### src/rtl/comparator_sweep_driver.sv
// -----------------------------------------------------------------------------
// comparator_sweep_driver
//
// Self-test stimulus generator for an N-bit unsigned magnitude comparator.
// A start pulse launches a walking-bit sweep of 4N+3 vectors. Each vector is
// held on A/B for HOLD cycles. The comparator's EQ/LT are sampled on the last
// cycle of the hold window and checked against the expectation that was
// registered together with the vector. Mismatches are counted (saturating),
// and the index of the first failing vector is recorded.
//
// Ports
//   clk         in   single clock, rising edge
//   rst_n       in   synchronous active-low reset
//   start       in   one-cycle sweep request, honoured only when idle
//   A, B        out  comparator operands (registered)
//   EQ, LT      in   comparator results (A==B, A<B unsigned)
//   busy        out  sweep in progress
//   done        out  one-cycle pulse after the last vector is checked
//   pass        out  last completed sweep had zero mismatches
//   err_count   out  mismatch count of the current/last sweep, saturating
//   first_fail  out  index of the first mismatching vector, 0 when none
// -----------------------------------------------------------------------------
module comparator_sweep_driver #(
    parameter int N    = 8,
    parameter int HOLD = 4,
    parameter int IW   = $clog2(4 * N + 4)
) (
    input  logic          clk,
    input  logic          rst_n,
    input  logic          start,
    output logic [N-1:0]  A,
    output logic [N-1:0]  B,
    input  logic          EQ,
    input  logic          LT,
    output logic          busy,
    output logic          done,
    output logic          pass,
    output logic [IW-1:0] err_count,
    output logic [IW-1:0] first_fail
);

    localparam int            HW      = (HOLD > 1) ? $clog2(HOLD) : 1;
    localparam logic [IW-1:0] LAST_K  = IW'(4 * N + 2);
    localparam logic [HW-1:0] H_LAST  = HW'(HOLD - 1);
    localparam logic [IW-1:0] ERR_MAX = '1;
    localparam logic [N-1:0]  ONE     = N'(1);

    typedef enum logic [1:0] {
        S_IDLE,
        S_RUN,
        S_FIN
    } state_e;

    // Operands plus the comparator response they should produce.
    typedef struct packed {
        logic [N-1:0] a;
        logic [N-1:0] b;
        logic         eq;
        logic         lt;
    } vec_t;

    localparam vec_t IDLE_VEC = '{a: '1, b: '1, eq: 1'b1, lt: 1'b0};

    // Vector table: walking zero through ones on A, then walking one through
    // zeros on B, each "unequal" vector followed by an "equal" recovery vector.
    function automatic vec_t vec_of(input logic [IW-1:0] k);
        vec_t v;
        int   kk;
        int   i;
        int   m;
        kk = int'(k);
        v  = IDLE_VEC;
        if (kk == 0) begin
            v = IDLE_VEC;
        end else if (kk <= 2 * N) begin
            i = N - 1 - (kk - 1) / 2;
            if (kk % 2 == 1) begin
                v.a  = ~(ONE << i);
                v.eq = 1'b0;
                v.lt = 1'b1;
            end
        end else if (kk == 2 * N + 1) begin
            v.a  = '0;
            v.eq = 1'b0;
            v.lt = 1'b1;
        end else begin
            v.a = '0;
            v.b = '0;
            if (kk > 2 * N + 2) begin
                m = kk - 2 * N - 3;
                i = N - 1 - m / 2;
                if (m % 2 == 0) begin
                    v.b  = ONE << i;
                    v.eq = 1'b0;
                    v.lt = 1'b1;
                end
            end
        end
        return v;
    endfunction

    state_e        state_q, state_d;
    logic [IW-1:0] k_q, k_d;
    logic [HW-1:0] h_q, h_d;
    vec_t          vec_q, vec_d;
    logic [IW-1:0] err_q, err_d;
    logic [IW-1:0] ff_q, ff_d;
    logic          pass_q, pass_d;
    logic          mismatch;

    assign mismatch = (EQ != vec_q.eq) || (LT != vec_q.lt);

    // NOTE: every signal written here gets a default first so no path leaves
    // it unassigned; otherwise synthesis infers a latch.
    always_comb begin
        state_d = state_q;
        k_d     = k_q;
        h_d     = h_q;
        vec_d   = vec_q;
        err_d   = err_q;
        ff_d    = ff_q;
        pass_d  = pass_q;
        unique case (state_q)
            S_IDLE: begin
                if (start) begin
                    state_d = S_RUN;
                    k_d     = '0;
                    h_d     = '0;
                    vec_d   = vec_of('0);
                    err_d   = '0;
                    ff_d    = '0;
                    pass_d  = 1'b0;
                end
            end
            S_RUN: begin
                if (h_q == H_LAST) begin
                    if (mismatch) begin
                        if (err_q != ERR_MAX) err_d = err_q + IW'(1);
                        if (err_q == '0)      ff_d  = k_q;
                    end
                    if (k_q == LAST_K) begin
                        // err_d already includes a mismatch on the final vector.
                        state_d = S_FIN;
                        vec_d   = IDLE_VEC;
                        pass_d  = (err_d == '0);
                    end else begin
                        k_d   = k_q + IW'(1);
                        h_d   = '0;
                        vec_d = vec_of(k_q + IW'(1));
                    end
                end else begin
                    h_d = h_q + HW'(1);
                end
            end
            S_FIN: begin
                state_d = S_IDLE;
            end
            default: begin
                state_d = S_IDLE;
                vec_d   = IDLE_VEC;
            end
        endcase
    end

    // NOTE: state registers use non-blocking assignments so every flop samples
    // the pre-edge values, independent of statement order.
    always_ff @(posedge clk) begin
        if (!rst_n) begin
            state_q <= S_IDLE;
            k_q     <= '0;
            h_q     <= '0;
            vec_q   <= IDLE_VEC;
            err_q   <= '0;
            ff_q    <= '0;
            pass_q  <= 1'b0;
        end else begin
            state_q <= state_d;
            k_q     <= k_d;
            h_q     <= h_d;
            vec_q   <= vec_d;
            err_q   <= err_d;
            ff_q    <= ff_d;
            pass_q  <= pass_d;
        end
    end

    assign A          = vec_q.a;
    assign B          = vec_q.b;
    assign busy       = (state_q == S_RUN);
    assign done       = (state_q == S_FIN);
    assign pass       = pass_q;
    assign err_count  = err_q;
    assign first_fail = ff_q;

endmodule

### config.mk
export PLATFORM = asap7
export DESIGN_NAME = comparator_sweep_driver
export DESIGN_NICKNAME = d
export VERILOG_FILES = /design/src/rtl/comparator_sweep_driver.sv
export SDC_FILE = /design/constraint.sdc
export NUM_CORES = 1
export LEC_CHECK = 0
export BUFFER_PORTS_ARGS = -buffer_cell BUFx2_ASAP7_75t_R
export CAP_MARGIN = 0
export CORE_ASPECT_RATIO = 1.25
export CORE_MARGIN = 0.75
export CORE_UTILIZATION = 35
export CORNER = TC
export DETAILED_ROUTE_END_ITERATION = 10
export PLACE_DENSITY = 0.56
export SLEW_MARGIN = 30
export SYNTH_ARGS = -nofsm -noshare
export SYNTH_HDL_FRONTEND = slang
export SYNTH_SLANG_ARGS = --single-unit
export TNS_END_PERCENT = 10
### constraint.sdc
# times in ps, capacitances in fF
create_clock -name clk -period 250 [get_ports clk]
set_input_delay 0 -clock clk [delete_from_list [all_inputs] [get_ports clk]]
set_output_delay 0 -clock clk [all_outputs]
set_load 1 [all_outputs]
# [Word level (Yosys, flattened, before mapping)]
# Index checks and enable logic that the tools add are counted.
[totals] ff_bits=41 input_bits=5 output_inout_bits=31
[op_classes] addsub=10 magnitude_cmp=2 n_eq_ne=15 shifts=2 mux=40 n_bitwise=4 reduce_logical=14
[ops] operator="18-bit two-way mux" count=4
[ops] operator="6-bit two-way mux" count=11
[ops] operator="32-bit by 1-bit adder with 32-bit output" count=2
[ops] operator="1-bit by 32-bit << shifter with 8-bit output, first input constant" count=2
[ops] operator="4-bit by 32-bit subtractor with 32-bit output, first input constant" count=2
[ops] operator="18-bit case mux with 3 select lines" count=1
[ops] operator="6-bit case mux with 2 select lines" count=3
[ops] operator="32-bit logical NOT" count=1
[ops] operator="8-bit two-way mux" count=4
[ops] operator="10-bit two-way mux" count=2
[ops] operator="6-bit logical NOT" count=3
[ops] operator="2-bit two-way mux" count=9
[ops] operator="6-bit by 1-bit adder with 6-bit output, second input constant" count=2
[ops] operator="6-bit == test, second input constant" count=2
[ops] operator="3-bit AND reduction" count=4
[ops] operator="2-bit by 1-bit inequality test with 1-bit output, second input constant" count=4
[ops] operator="8-bit inverter" count=1
[ops] operator="2-bit case mux with 2 select lines" count=2
[ops] operator="4-bit AND reduction" count=2
[ops] operator="7-bit by 3-bit subtractor with 8-bit output, second input constant" count=1
[ops] operator="6-bit by 1-bit subtractor with 7-bit output, second input constant" count=1
[ops] operator="6-bit by 5-bit subtractor with 7-bit output, second input constant" count=1
[ops] operator="6-bit by 5-bit > comparator with 1-bit output, second input constant" count=1
[ops] operator="6-bit by 5-bit <= comparator with 1-bit output, second input constant" count=1
[ops] operator="15 further kinds" count=21

# [Longest topological paths before layout]
# Gate-level depths: netlist of the first run.
[depth] ltp_word=15 mapped_depth=9 mapped_depth_nobuf=6

# [Worst setup path before layout of the first run]
# Ideal clock, no wire load.
[synth_timing] path_kind="flip-flop to flip-flop" from="reg k_q[2]" to="reg vec_q, in the netlist A[0]" setup_ps=20.7 t_arrival_ps=264.5 required_ps=229.3 path_slack_ps=-35.3 stages_incl_launch_ff=8 path_buffers=2 period_less_slack_ps=285.3 path_cell_list="DFFHQNx1 INVx1 OR4x2 OA211x2 BUFx3 OR2x2 BUFx6f OAI21x1"
[synth_between] elab_chain_len=13 elab_cells_between_ends=16 classes_between="add/sub (4); order compare (1); eq/ne (1); shift (1); mux (6); bitwise (2); reduce/logical (1)"
[synth_lines] item="start: declaration" line_no="103" text="logic [IW-1:0] k_q, k_d;"
[synth_lines] item="start signal: assignment" line_no="178" text="k_q <= k_d;"
[synth_lines] item="6-bit by 1-bit adder with 6-bit output" line_no="149" text="vec_d = vec_of(k_q + IW'(1));"
[synth_lines] item="6-bit by 1-bit subtractor with 7-bit output" line_no="76" text="i = N - 1 - (kk - 1) / 2;"
[synth_lines] item="1-bit AND (no line)"
[synth_lines] item="32-bit by 1-bit adder with 32-bit output (no line)"
[synth_lines] item="4-bit by 32-bit subtractor with 32-bit output" line_no="76"
[synth_lines] item="1-bit by 32-bit << shifter with 8-bit output" line_no="78" text="v.a = ~(ONE << i);"
[synth_lines] item="8-bit inverter" line_no="78"
[synth_lines] item="8-bit two-way mux" line_no="77" text="if (kk % 2 == 1) begin"
[synth_lines] item="8-bit two-way mux" line_no="75" text="end else if (kk <= 2 * N) begin"
[synth_lines] item="18-bit two-way mux" line_no="73" text="if (kk == 0) begin"
[synth_lines] item="18-bit two-way mux *" line_no="141" text="if (k_q == LAST_K) begin"
[synth_lines] item="18-bit two-way mux *" line_no="136" text="if (h_q == H_LAST) begin"
[synth_lines] item="18-bit case mux with 3 select lines *" line_no="123" text="unique case (state_q)"
[synth_lines] item="end signal: assignment" line_no="180" text="vec_q <= vec_d;"
[synth_lines] item="end: declaration" line_no="105" text="vec_t vec_q, vec_d;"
# Every way passes the cells marked *; elsewhere a longest branch is shown, timed or not. The select of a mux whose other input is x is not followed.
# A chain may end at the register's enable or synchronous reset.

# [Worst setup path in the final report of the first run]
[layout_timing] from="reg k_q[3]" to="reg vec_q, in the netlist B[2]"
[layout_between] elab_chain_len=15 elab_cells_between_ends=21 classes_between="add/sub (5); order compare (2); eq/ne (2); shift (1); mux (8); bitwise (1); reduce/logical (2)"
[layout_lines] item="6-bit by 1-bit adder with 6-bit output" line_no="149"
[layout_lines] item="6-bit by 5-bit subtractor with 7-bit output" line_no="90" text="m = kk - 2 * N - 3;"
[layout_lines] item="7-bit by 3-bit subtractor with 8-bit output" line_no="90"
[layout_lines] item="1-bit AND (no line)"
[layout_lines] item="32-bit by 1-bit adder with 32-bit output (no line)"
[layout_lines] item="4-bit by 32-bit subtractor with 32-bit output" line_no="91" text="i = N - 1 - m / 2;"
[layout_lines] item="1-bit by 32-bit << shifter with 8-bit output" line_no="93" text="v.b = ONE << i;"
[layout_lines] item="10-bit two-way mux" line_no="92" text="if (m % 2 == 0) begin"
[layout_lines] item="10-bit two-way mux" line_no="89" text="if (kk > 2 * N + 2) begin"
[layout_lines] item="8-bit two-way mux" line_no="82" text="end else if (kk == 2 * N + 1) begin"
[layout_lines] item="8-bit two-way mux" line_no="75"
[layout_lines] item="18-bit two-way mux" line_no="73"
[layout_lines] item="18-bit two-way mux *" line_no="141"
[layout_lines] item="18-bit two-way mux *" line_no="136"
[layout_lines] item="18-bit case mux with 3 select lines *" line_no="123"
# Marks and branches as above.

==> run summary, run 1 <==
Port bufs - 35
Vias/cell - 6.14
Hold Crit Start - rst_n
Failing checks - negative setup slack
Share of cells above drive strength 1 - 0.441
H-tree depth - 2
Global-route wire length before repair - 1.22 mm
Vias in the first global route - 2682
Post-route setup slack - -5.44 ps
Hold Crit Depth - 3
Max FO, Critical Path - 8
Non-Filler Instances - 451
Root buffer cell - BUFx4
Min cycle time layout - 255 ps
Final #Nets - 371
Synthesized net count - 317
Worst r2r src - k_q[3]$_SDFFE_PN0P_
Final Util - 0.429
Core Region - 103 um2
Req. time, crit path - 294 ps
YS warnings - 1
Initial DRC count - 84
Power Dens Cells - 8510 nW/um2
Die height - 12.9 um
Relative slew slack - 0.775
Post-route antenna net violation count - 0
Final Cycle Share - 1.02
R2r setup slk - -5 ps
Row count - 42
GP Congestion - 0.571
Mapped Area - 36.6 um2
Least-Margin Pin Slew - 72.1 ps
Crit start category - flip-flop
Critical path class - flip-flop to flip-flop
Fmax - 3910 MHz
WL final - 728 um
Post-DP HPWL - 548 um
Worst R2R Path Depth - 7
Most common cell after layout, fill and taps aside - INVx1
Final setup fails - 8
Detailed-router iteration count before antenna repair - 3
DRC Markers - 0
GRT overflow - 0
CP endpoint kind - flip-flop
Commonest cells after routing, fill and taps aside - INVx1 (40), DFFHQNx1 (39), BUFx2 (38), BUFx3 (38), OA21x2 (22)
Placed insts - 436
CTS tree - done
Status - finished, violations left
Register area share after synthesis - 0.327
Hold Violations, Final - 0
WP data arrival - 300 ps
Most common flop cell mapped by yosys - DFFHQNx1
Total Routing Usage GR - 0.0690
#FFs+latches synth - 41
Clock Sinks - 41
Worst-Skew Late Latency - 56 ps
Min-delay worst type - primary input to flip-flop
FF-to-FF End - B[2]$_SDFFE_PN1P_
Max Transition Viols Final - 0
Synth cell types - 32
CTS Buffer Depth - 2
Hold Path End - h_q[0]$_SDFFE_PN0P_
Worst-path clk slew - 24 ps
WL/cell - 1.61 um
Max-Cap Viols - 0
Area delta synth->final - 21.4%
Syn avg cell area - 0.117 um2
Clk_skew - 3.16 ps
Cells after Synth - 312
Vias - 2771
Initial Util - 0.353
ANT cells - 0
Largest net degree at the start of global routing - 22
Die Width - 10.6 um
RSZ-0062 raised after global routing - yes
IO Count - 36
Die area - 138 um2
Max IR drop VDD - 2.88 mV
CTS Buf Count - 5
Ys async rst share - 0
FILL cells - 574
Leakage - 47.5 nW
==> power by group <==
group	total (mW)	leakage, nW	internal, mW	switching, mW
combinational	0.0461	37.3	0.0207	0.0254
clock	0.131	1.18	0.0675	0.0638
sequential	0.201	9.03	0.197	0.00320
total	0.378	47.5	0.285	0.0924
==> worst max-delay path, cell delays in order (launching register included) <==
cell and delay (ps):
DFFHQNx1 61, BUFx3 24, INVx4 6, OR4x2 52, OA211x2 41, BUFx6f 22, AND4x1 23, AOI21x1 13
==> layer usage <==
layer	global-route usage	up-vias	wire (um)
M7	0	-	0
M6	0	0	0
M5	0.0213	0	18
M4	0.0179	20	41
M3	0.142	100	369
M2	0.152	1485	299
M1	-	1166	-
==> layout make-up <==
class / instances / area [um2] / share of cell area
inverter: 44 / 2.03 / 0.0456
sequential: 41 / 12.0 / 0.270
clock buffer: 8 / 0.948 / 0.0213
multi-input combinational: 191 / 19.9 / 0.448
tap: 84 / 2.45 / 0.0552
timing repair buffer: 83 / 7.12 / 0.160
==> timing repair <==
action / CTS / global route
resized for setup: 5 / 3
cloned: 0 / 0
pin swaps: 7 / 11
setup endpoints to repair: 17 / 27
setup buffers: 4 / 0
endpoints found under the hold margin: 15 / 0
hold buffers: 3 / 0
==> through the flow <==
step,hold slack (ps),setup TNS (ps),setup WS [ps],cell area [um2],power (mW)
floorplan,38.6,-364,-27.6,36.7,0.245
global placement,49.3,-83.4,-7.44,42.5,0.252
detailed placement,48.3,-126,-10.9,42.5,0.252
CTS,2.60,-9.92,-4.85,44.3,0.381
global route,2.16,-113,-11.1,44.4,0.389
finish,3.55,-12.2,-5.44,44.4,0.378
==> worst max path at each step <==
stage                                   start                end  slack [ps]  depth (start not counted)
after global placement    k_q[4]$_SDFFE_PN0P_  pass$_SDFFE_PN0P_          -7                          5
after global routing      k_q[3]$_SDFFE_PN0P_  B[2]$_SDFFE_PN1P_         -11                          7
final                     k_q[3]$_SDFFE_PN0P_  B[2]$_SDFFE_PN1P_          -5                          7
after detailed placement  k_q[2]$_SDFFE_PN0P_  A[4]$_SDFFE_PN1P_         -11                          5
after CTS                 k_q[3]$_SDFFE_PN0P_  B[0]$_SDFFE_PN1P_          -5                          7
after floorplan           k_q[3]$_SDFFE_PN0P_  A[0]$_SDFFE_PN1P_         -28                          8
==> logic make-up after synthesis <==
group,Yosys count,synth area share
flip-flops,41,0.327
AO/OA/AOI/OAI,79,0.235
XOR/XNOR,5,0.0219
AND/OR/NAND/NOR,107,0.280
buffers and inverters,80,0.136
==> flip-flops by register name (all words and copies together), names as in the netlist <==
name	flops
A	8
B	8
err_count	6
first_fail	6
k_q	6
h_q	2
state_q	2
vec_q	2
pass	1
==> cells in the mapped netlist, types with 3 or more instances <==
library cell  instances  share of area
AND2x2               16          0.038
AND3x1               12          0.029
AND4x1               13          0.036
AND5x1                9          0.029
AO21x1               13          0.031
AO32x1                3         0.0096
AOI21x1               9          0.029
BUFx2                30          0.060
BUFx6f                4          0.016
DFFHQNx1             41           0.33
INVx1                41          0.049
NAND2x1              19          0.045
NOR2x1               10          0.024
OA211x2              11          0.035
OA21x2               22          0.061
OAI21x1              18          0.057
OR2x2                 5          0.012
OR3x1                10          0.024
OR4x1                 4          0.011
OR5x1                 5          0.016
XNOR2x2               3          0.013
(Power assumes the default switching activity.)
==> run 2, diff against run 1 <==
CORE_UTILIZATION = 53   (was 35)
PLACE_DENSITY = 0.78   (was 0.56)
==> run 2 against run 1 <==
The flow still finishes with violations (negative setup slack). Fmax is 2.6% lower. Clock skew grew 3.4 ps. Sequential cell count unchanged. Total power is 8.9% lower. Critical endpoint unchanged. Highest routed layer unchanged.
==> run summary, run 2 (synthesis results as in run 1) <==
Non-Filler Instances - 434 (was 451)
Final Cycle Share - 1.05 (was 1.02)
Post-route setup slack - -12.1 ps (was -5.44 ps)
Worst-Skew Late Latency - 56 ps (about the same)
CP endpoint kind - flip-flop (unchanged)
M4 Track Usage GR - 0.0196 (was 0.0179)
DRC Markers - 0 (unchanged)
ANT cells - 0 (unchanged)
Commonest cells after routing, fill and taps aside - BUFx2 (43), DFFHQNx1 (40), INVx1 (40) (was INVx1 (40), DFFHQNx1 (39), BUFx2 (38), BUFx3 (38), OA21x2 (22))
Post-DP HPWL - 519 um (was 548 um)
Relative slew slack - 0.671 (was 0.775)
Vias/cell - 6.51 (was 6.14)
M3 Use GR - 0.205 (was 0.142)
Total Routing Usage GR - 0.0906 (was 0.0690)
IO Count - 36 (unchanged)
Share of cells above drive strength 1 - 0.440 (was 0.441)
Leakage - 46.6 nW (was 47.5 nW)
Critical path class - flip-flop to flip-flop (unchanged)
Root buffer cell - BUFx2 (was BUFx4)
Max Transition Viols Final - 0 (unchanged)
Row count - 34 (was 42)
Final setup fails - 21 (was 8)
Vias in the first global route - 2643 (was 2682)
Clk_skew - 6.51 ps (was 3.16 ps)
Failing checks - negative setup slack (unchanged)
Power Dens Cells - 7890 nW/um2 (was 8510 nW/um2)
Port bufs - 35 (unchanged)
Min cycle time layout - 262 ps (was 255 ps)
Die area - 96.3 um2 (was 138 um2)
GRT overflow - 0 (unchanged)
Req. time, crit path - 291 ps (was 294 ps)
RSZ-0062 raised after global routing - yes (unchanged)
Crit start category - flip-flop (unchanged)
Multi-input combinational cell area - 20.0 um2 (was 19.9 um2)
Detailed-router iteration count before antenna repair - 4 (was 3)
GRT busiest layer - M3 (was M2)
WP data arrival - 303 ps (was 300 ps)
Least-Margin Pin Slew - 105 ps (was 72.1 ps)
CTS Buf Count - 5 (unchanged)
Worst-path clk slew - 40 ps (was 24 ps)
Fmax - 3810 MHz (was 3910 MHz)
Core Region - 67.9 um2 (was 103 um2)
Die height - 10.8 um (was 12.9 um)
Largest net degree at the start of global routing - 25 (was 22)
Post-route antenna net violation count - 0 (unchanged)
Max FO, Critical Path - 7 (was 8)
Initial Util - 0.538 (was 0.353)
M2 Track Usage GR - 0.188 (was 0.152)
Placed insts - 421 (was 436)
Status - finished, violations left (unchanged)
GP Congestion - 0.552 (was 0.571)
Register area - 12.0 um2 (about the same)
Area delta synth->final - 19.4% (was 21.4%)
Worst r2r src - k_q[3]$_SDFFE_PN0P_ (unchanged)
Hold Violations, Final - 0 (unchanged)
Hold Crit Start - rst_n (unchanged)
Max IR drop VDD - 2.82 mV (was 2.88 mV)
Final Util - 0.643 (was 0.429)
WL final - 674 um (was 728 um)
CTS Buffer Depth - 2 (unchanged)
Most common cell after layout, fill and taps aside - BUFx2 (was INVx1)
WL/cell - 1.55 um (was 1.61 um)
H-tree depth - 2 (unchanged)
Max-Cap Viols - 0 (unchanged)
Clock Sinks - 41 (unchanged)
FILL cells - 364 (was 574)
Vias - 2825 (was 2771)
Global-route wire length before repair - 1.13 mm (was 1.22 mm)
Crit. Startpoint - k_q[3]$_SDFFE_PN0P_ (unchanged)
Min-delay worst type - primary input to flip-flop (unchanged)
Final #Nets - 370 (was 371)
Die Width - 8.93 um (was 10.6 um)
CTS tree - done (unchanged)
Initial DRC count - 51 (was 84)
-- run 2: cell types whose count changed in the layout (fill, tap and decap cells not counted), sizes merged --
cell / previous run / this run
INV: 44 / 45
BUF: 91 / 89
-- run 2: worst paths after layout --
kind	end	slack [ps]	depth (start not counted)
worst max-delay path	B[2]$_SDFFE_PN1P_	-12	6
worst min-delay path	B[3]$_SDFFE_PN1P_	4	3
worst max register to register	B[2]$_SDFFE_PN1P_	-12	6
worst min register to register	first_fail[4]$_SDFFE_PN0P_	65	3
-- run 2: critical path, stage by stage (launching register included) --
cell      delay (ps)
DFFHQNx2          84
OR4x1             41
OA22x2            26
OA211x2           39
BUFx6f            22
AND4x1            22
AOI21x1           14
-- run 2: layout make-up --
| cell class | instances | share of cell area |
|---|---|---|
| clock buffers | 7 | 0.0127 |
| inverters | 44 | 0.0468 |
| repair buffers | 82 | 0.160 |
| clock inverters | 1 | 0.00167 |
| flip-flops and latches | 41 | 0.274 |
| well taps | 68 | 0.0454 |
| multi-input cells | 191 | 0.459 |
-- run 2: metal layers --
metal	wire, um	vias up
M4	46	19
M1	-	1164
M7	0	-
M5	14	0
M2	240	1507
M6	0	0
M3	372	135
-- run 2: report_power, final --
part,switching [mW],internal [mW],total [mW],leakage (nW)
logic,0.0262,0.0218,0.0480,36.9
clock network,0.0638,0.0332,0.0971,0.622
registers,0.00270,0.197,0.199,8.98
total,0.0927,0.252,0.344,46.6
-- run 2: through the flow --
stage | cell area (um2) | setup WS, ps | hold WS [ps] | power [mW] | TNS (ps)
floorplan | 36.7 | -27.6 | 38.6 | 0.245 | -364
global placement | 42.2 | -5.95 | 51.4 | 0.252 | -58.9
detailed placement | 42.2 | -9.84 | 52.5 | 0.253 | -130
CTS | 43.3 | -11.0 | 1.73 | 0.343 | -146
global route | 43.7 | -15.9 | 2.97 | 0.353 | -220
finish | 43.7 | -12.1 | 3.92 | 0.344 | -114
-- run 2: what timing repair did --
action | 4_1_cts | 5_1_grt
endpoints found under the setup margin | 22 | 30
hold buffers | 2 | 0
setup buffers | 1 | 2
resized for setup | 3 | 4
pin swaps | 7 | 3
hold endpoints to repair | 11 | 0
==> run 3, diff against run 2 <==
CORE_MARGIN = 1   (was 0.75)
==> run 3 against run 2 <==
Largest power group unchanged. First-iteration DRC count decreased by 55%. Clock skew shrank 1.3 ps. Total power rose by 5.3%. Highest routed layer unchanged. The run still ends with negative setup slack unresolved. Clock power grew 19%.
==> run summary, run 3 (synthesis results as in run 1) <==
Status - finished, violations left (unchanged)
Failing checks - negative setup slack (unchanged)
Top cell family by delay on the critical path - flip-flops (unchanged)
Switching Share - 0.257 (was 0.269)
IO Count - 36 (unchanged)
Critical-path top delay cell - DFFHQNx2 (unchanged)
Port bufs - 35 (unchanged)
FF-to-FF End - B[2]$_SDFFE_PN1P_ (unchanged)
Critical path class - flip-flop to flip-flop (unchanged)
Worst R2R Path Depth - 6 (unchanged)
Max Transition Viols Final - 0 (unchanged)
FILL cells - 382 (was 364)
Vias/cell - 6.57 (was 6.51)
Leakage - 47.0 nW (was 46.6 nW)
WL/cell - 1.62 um (was 1.55 um)
CTS Buffer Depth - 2 (unchanged)
WP data arrival - 298 ps (was 303 ps)
Vias - 2859 (was 2825)
Die area - 106 um2 (was 96.3 um2)
DRC Markers - 0 (unchanged)
Hold Violations, Final - 0 (unchanged)
Final setup fails - 11 (was 21)
Final #Nets - 371 (was 370)
Clk pwr share - 0.319 (was 0.282)
Top layer reached by signal wires - M5 (unchanged)
Clk_skew - 5.26 ps (was 6.51 ps)
Post-DP HPWL - 533 um (was 519 um)
Final Cycle Share - 1.03 (was 1.05)
Crit start category - flip-flop (unchanged)
Crit path largest cell delay - 79 ps (was 84 ps)
WL M3 - 374 um (was 372 um)
Initial DRC count - 23 (was 51)
Worst path cell trace - OR4x1 > OA22x2 > OA211x2 > BUFx6f > AND4x1 > AOI21x1 (unchanged)
Req. time, crit path - 292 ps (was 291 ps)
RSZ-0062 raised after global routing - yes (unchanged)
Max FO, Critical Path - 7 (unchanged)
Relative slew slack - 0.758 (was 0.671)
Max-Cap Viols - 0 (unchanged)
Core Region - 67.9 um2 (unchanged)
Die height - 11.3 um (was 10.8 um)
Share of power burned in combinational logic - 0.131 (was 0.139)
Row count - 34 (unchanged)
Most common cell after layout, fill and taps aside - BUFx2 (unchanged)
H-tree depth - 2 (unchanged)
WP buf/inv - 1 (unchanged)
WHS - 3.08 ps (was 3.92 ps)
M4 wire length - 70 um (was 46 um)
DRT M2 WL - 240 um (unchanged)
WL final - 705 um (was 674 um)
Post-route antenna net violation count - 0 (unchanged)
Largest net degree at the start of global routing - 21 (was 25)
Max IR drop VDD - 2.72 mV (was 2.82 mV)
Worst-path clk slew - 39 ps (was 40 ps)
Hold Crit Start - rst_n (unchanged)
ANT cells - 0 (unchanged)
Hold Path End - h_q[1]$_SDFFE_PN0P_ (was B[3]$_SDFFE_PN1P_)
Initial Util - 0.538 (unchanged)
R2r setup slk - -7 ps (was -12 ps)
Worst-Skew Late Latency - 55 ps (was 56 ps)
GRT overflow - 0 (unchanged)
Least-Margin Pin Slew - 77.3 ps (was 105 ps)
Min cycle time layout - 257 ps (was 262 ps)
Register area - 12.0 um2 (unchanged)
Fmax - 3890 MHz (was 3810 MHz)
Pint - 0.269 mW (was 0.252 mW)
Multi-input combinational cell area - 19.9 um2 (was 20.0 um2)
Die Width - 9.43 um (was 8.93 um)
Share of cells above drive strength 1 - 0.439 (was 0.440)
Global-route wire length before repair - 1.11 mm (was 1.13 mm)
CTS tree - done (unchanged)
Sequential share of power - 0.549 (was 0.579)
Hold Crit Depth - 3 (unchanged)
Clock Sinks - 41 (unchanged)
P_sw - 0.0931 mW (was 0.0927 mW)
CTS Buf Count - 5 (unchanged)
Min-delay worst type - primary input to flip-flop (unchanged)
Post-route setup slack - -6.86 ps (was -12.1 ps)
Power Dens Cells - 8290 nW/um2 (was 7890 nW/um2)
Detailed-router iteration count before antenna repair - 2 (was 4)
Vias in the first global route - 2598 (was 2643)
Root buffer cell - BUFx2 (unchanged)
Worst r2r src - k_q[3]$_SDFFE_PN0P_ (unchanged)
Commonest cells after routing, fill and taps aside - BUFx2 (43), DFFHQNx1 (40), INVx1 (40) (unchanged)
CP endpoint kind - flip-flop (unchanged)
Area delta synth->final - 19.5% (was 19.4%)
Total Routing Usage GR - 0.0809 (was 0.0906)
GP Congestion - 0.554 (was 0.552)
Total power - 0.363 mW (was 0.344 mW)
## run 3: cell count changes in the layout (fill, tap and decap cells not counted), sizes merged
cell and change:
INV -1, BUF +2
## run 3: repair_timing
| action | 4_1_cts | 5_1_grt |
|---|---|---|
| pin swaps | 11 | 6 |
| cloned | 0 | 0 |
| hold buffers | 3 | 0 |
| endpoints found under the hold margin | 16 | 0 |
| resized for setup | 2 | 3 |
| setup buffers | 2 | 2 |
| endpoints found under the setup margin | 24 | 31 |
## run 3: worst max path at each step
| stage | startpoint | endpoint | slack (ps) | depth (start not counted) |
|---|---|---|---|---|
| detailed placement | k_q[3]$_SDFFE_PN0P_ | A[5]$_SDFFE_PN1P_ | -6 | 5 |
| global placement | k_q[4]$_SDFFE_PN0P_ | pass$_SDFFE_PN0P_ | -3 | 5 |
| CTS | k_q[3]$_SDFFE_PN0P_ | B[2]$_SDFFE_PN1P_ | -8 | 6 |
| global route | k_q[4]$_SDFFE_PN0P_ | B[2]$_SDFFE_PN1P_ | -12 | 6 |
| finish | k_q[3]$_SDFFE_PN0P_ | B[2]$_SDFFE_PN1P_ | -7 | 6 |
| floorplan | k_q[3]$_SDFFE_PN0P_ | A[0]$_SDFFE_PN1P_ | -28 | 8 |
## run 3: power by group through the flow
stage,sequential [mW],clock (mW),combinational [mW]
after global routing,0.199,0.122,0.0498
final,0.199,0.116,0.0476
after detailed placement,0.208,0,0.0445
after floorplan,0.208,0,0.0370
after global placement,0.208,0,0.0441
after CTS,0.199,0.116,0.0473
## run 3: area by class of cell
class / count / area share
multi-input cells: 191 / 0.455
flip-flops and latches: 41 / 0.274
inverters: 44 / 0.0464
well taps: 68 / 0.0454
clock buffers: 8 / 0.0183
repair buffers: 83 / 0.161
## run 3: routing by layer
| layer | GRT usage | vias up |
|---|---|---|
| M1 | - | 1166 |
| M6 | 0 | 0 |
| M3 | 0.181 | 156 |
| M4 | 0.0241 | 17 |
| M2 | 0.159 | 1520 |
| M7 | 0 | - |
| M5 | 0.0256 | 0 |
## run 3: worst register-to-register path, stage delays in order (launching register included)
cell and delay [ps]:
DFFHQNx2 79, OR4x1 40, OA22x2 27, OA211x2 39
BUFx6f 22, AND4x1 23, AOI21x1 13
## run 3: through the flow
step                TNS [ps]  std cells  cell area, um2  setup slack (ps)  utilization
floorplan               -364        312            36.7             -27.6            -
CTS                    -40.4        433            43.4             -8.01        0.640
global placement       -19.9        420            42.1             -3.36        0.620
global route           -96.5        435            43.7             -11.5        0.644
finish                 -28.2        435            43.7             -6.86        0.644
detailed placement     -55.5        420            42.1             -5.66        0.620
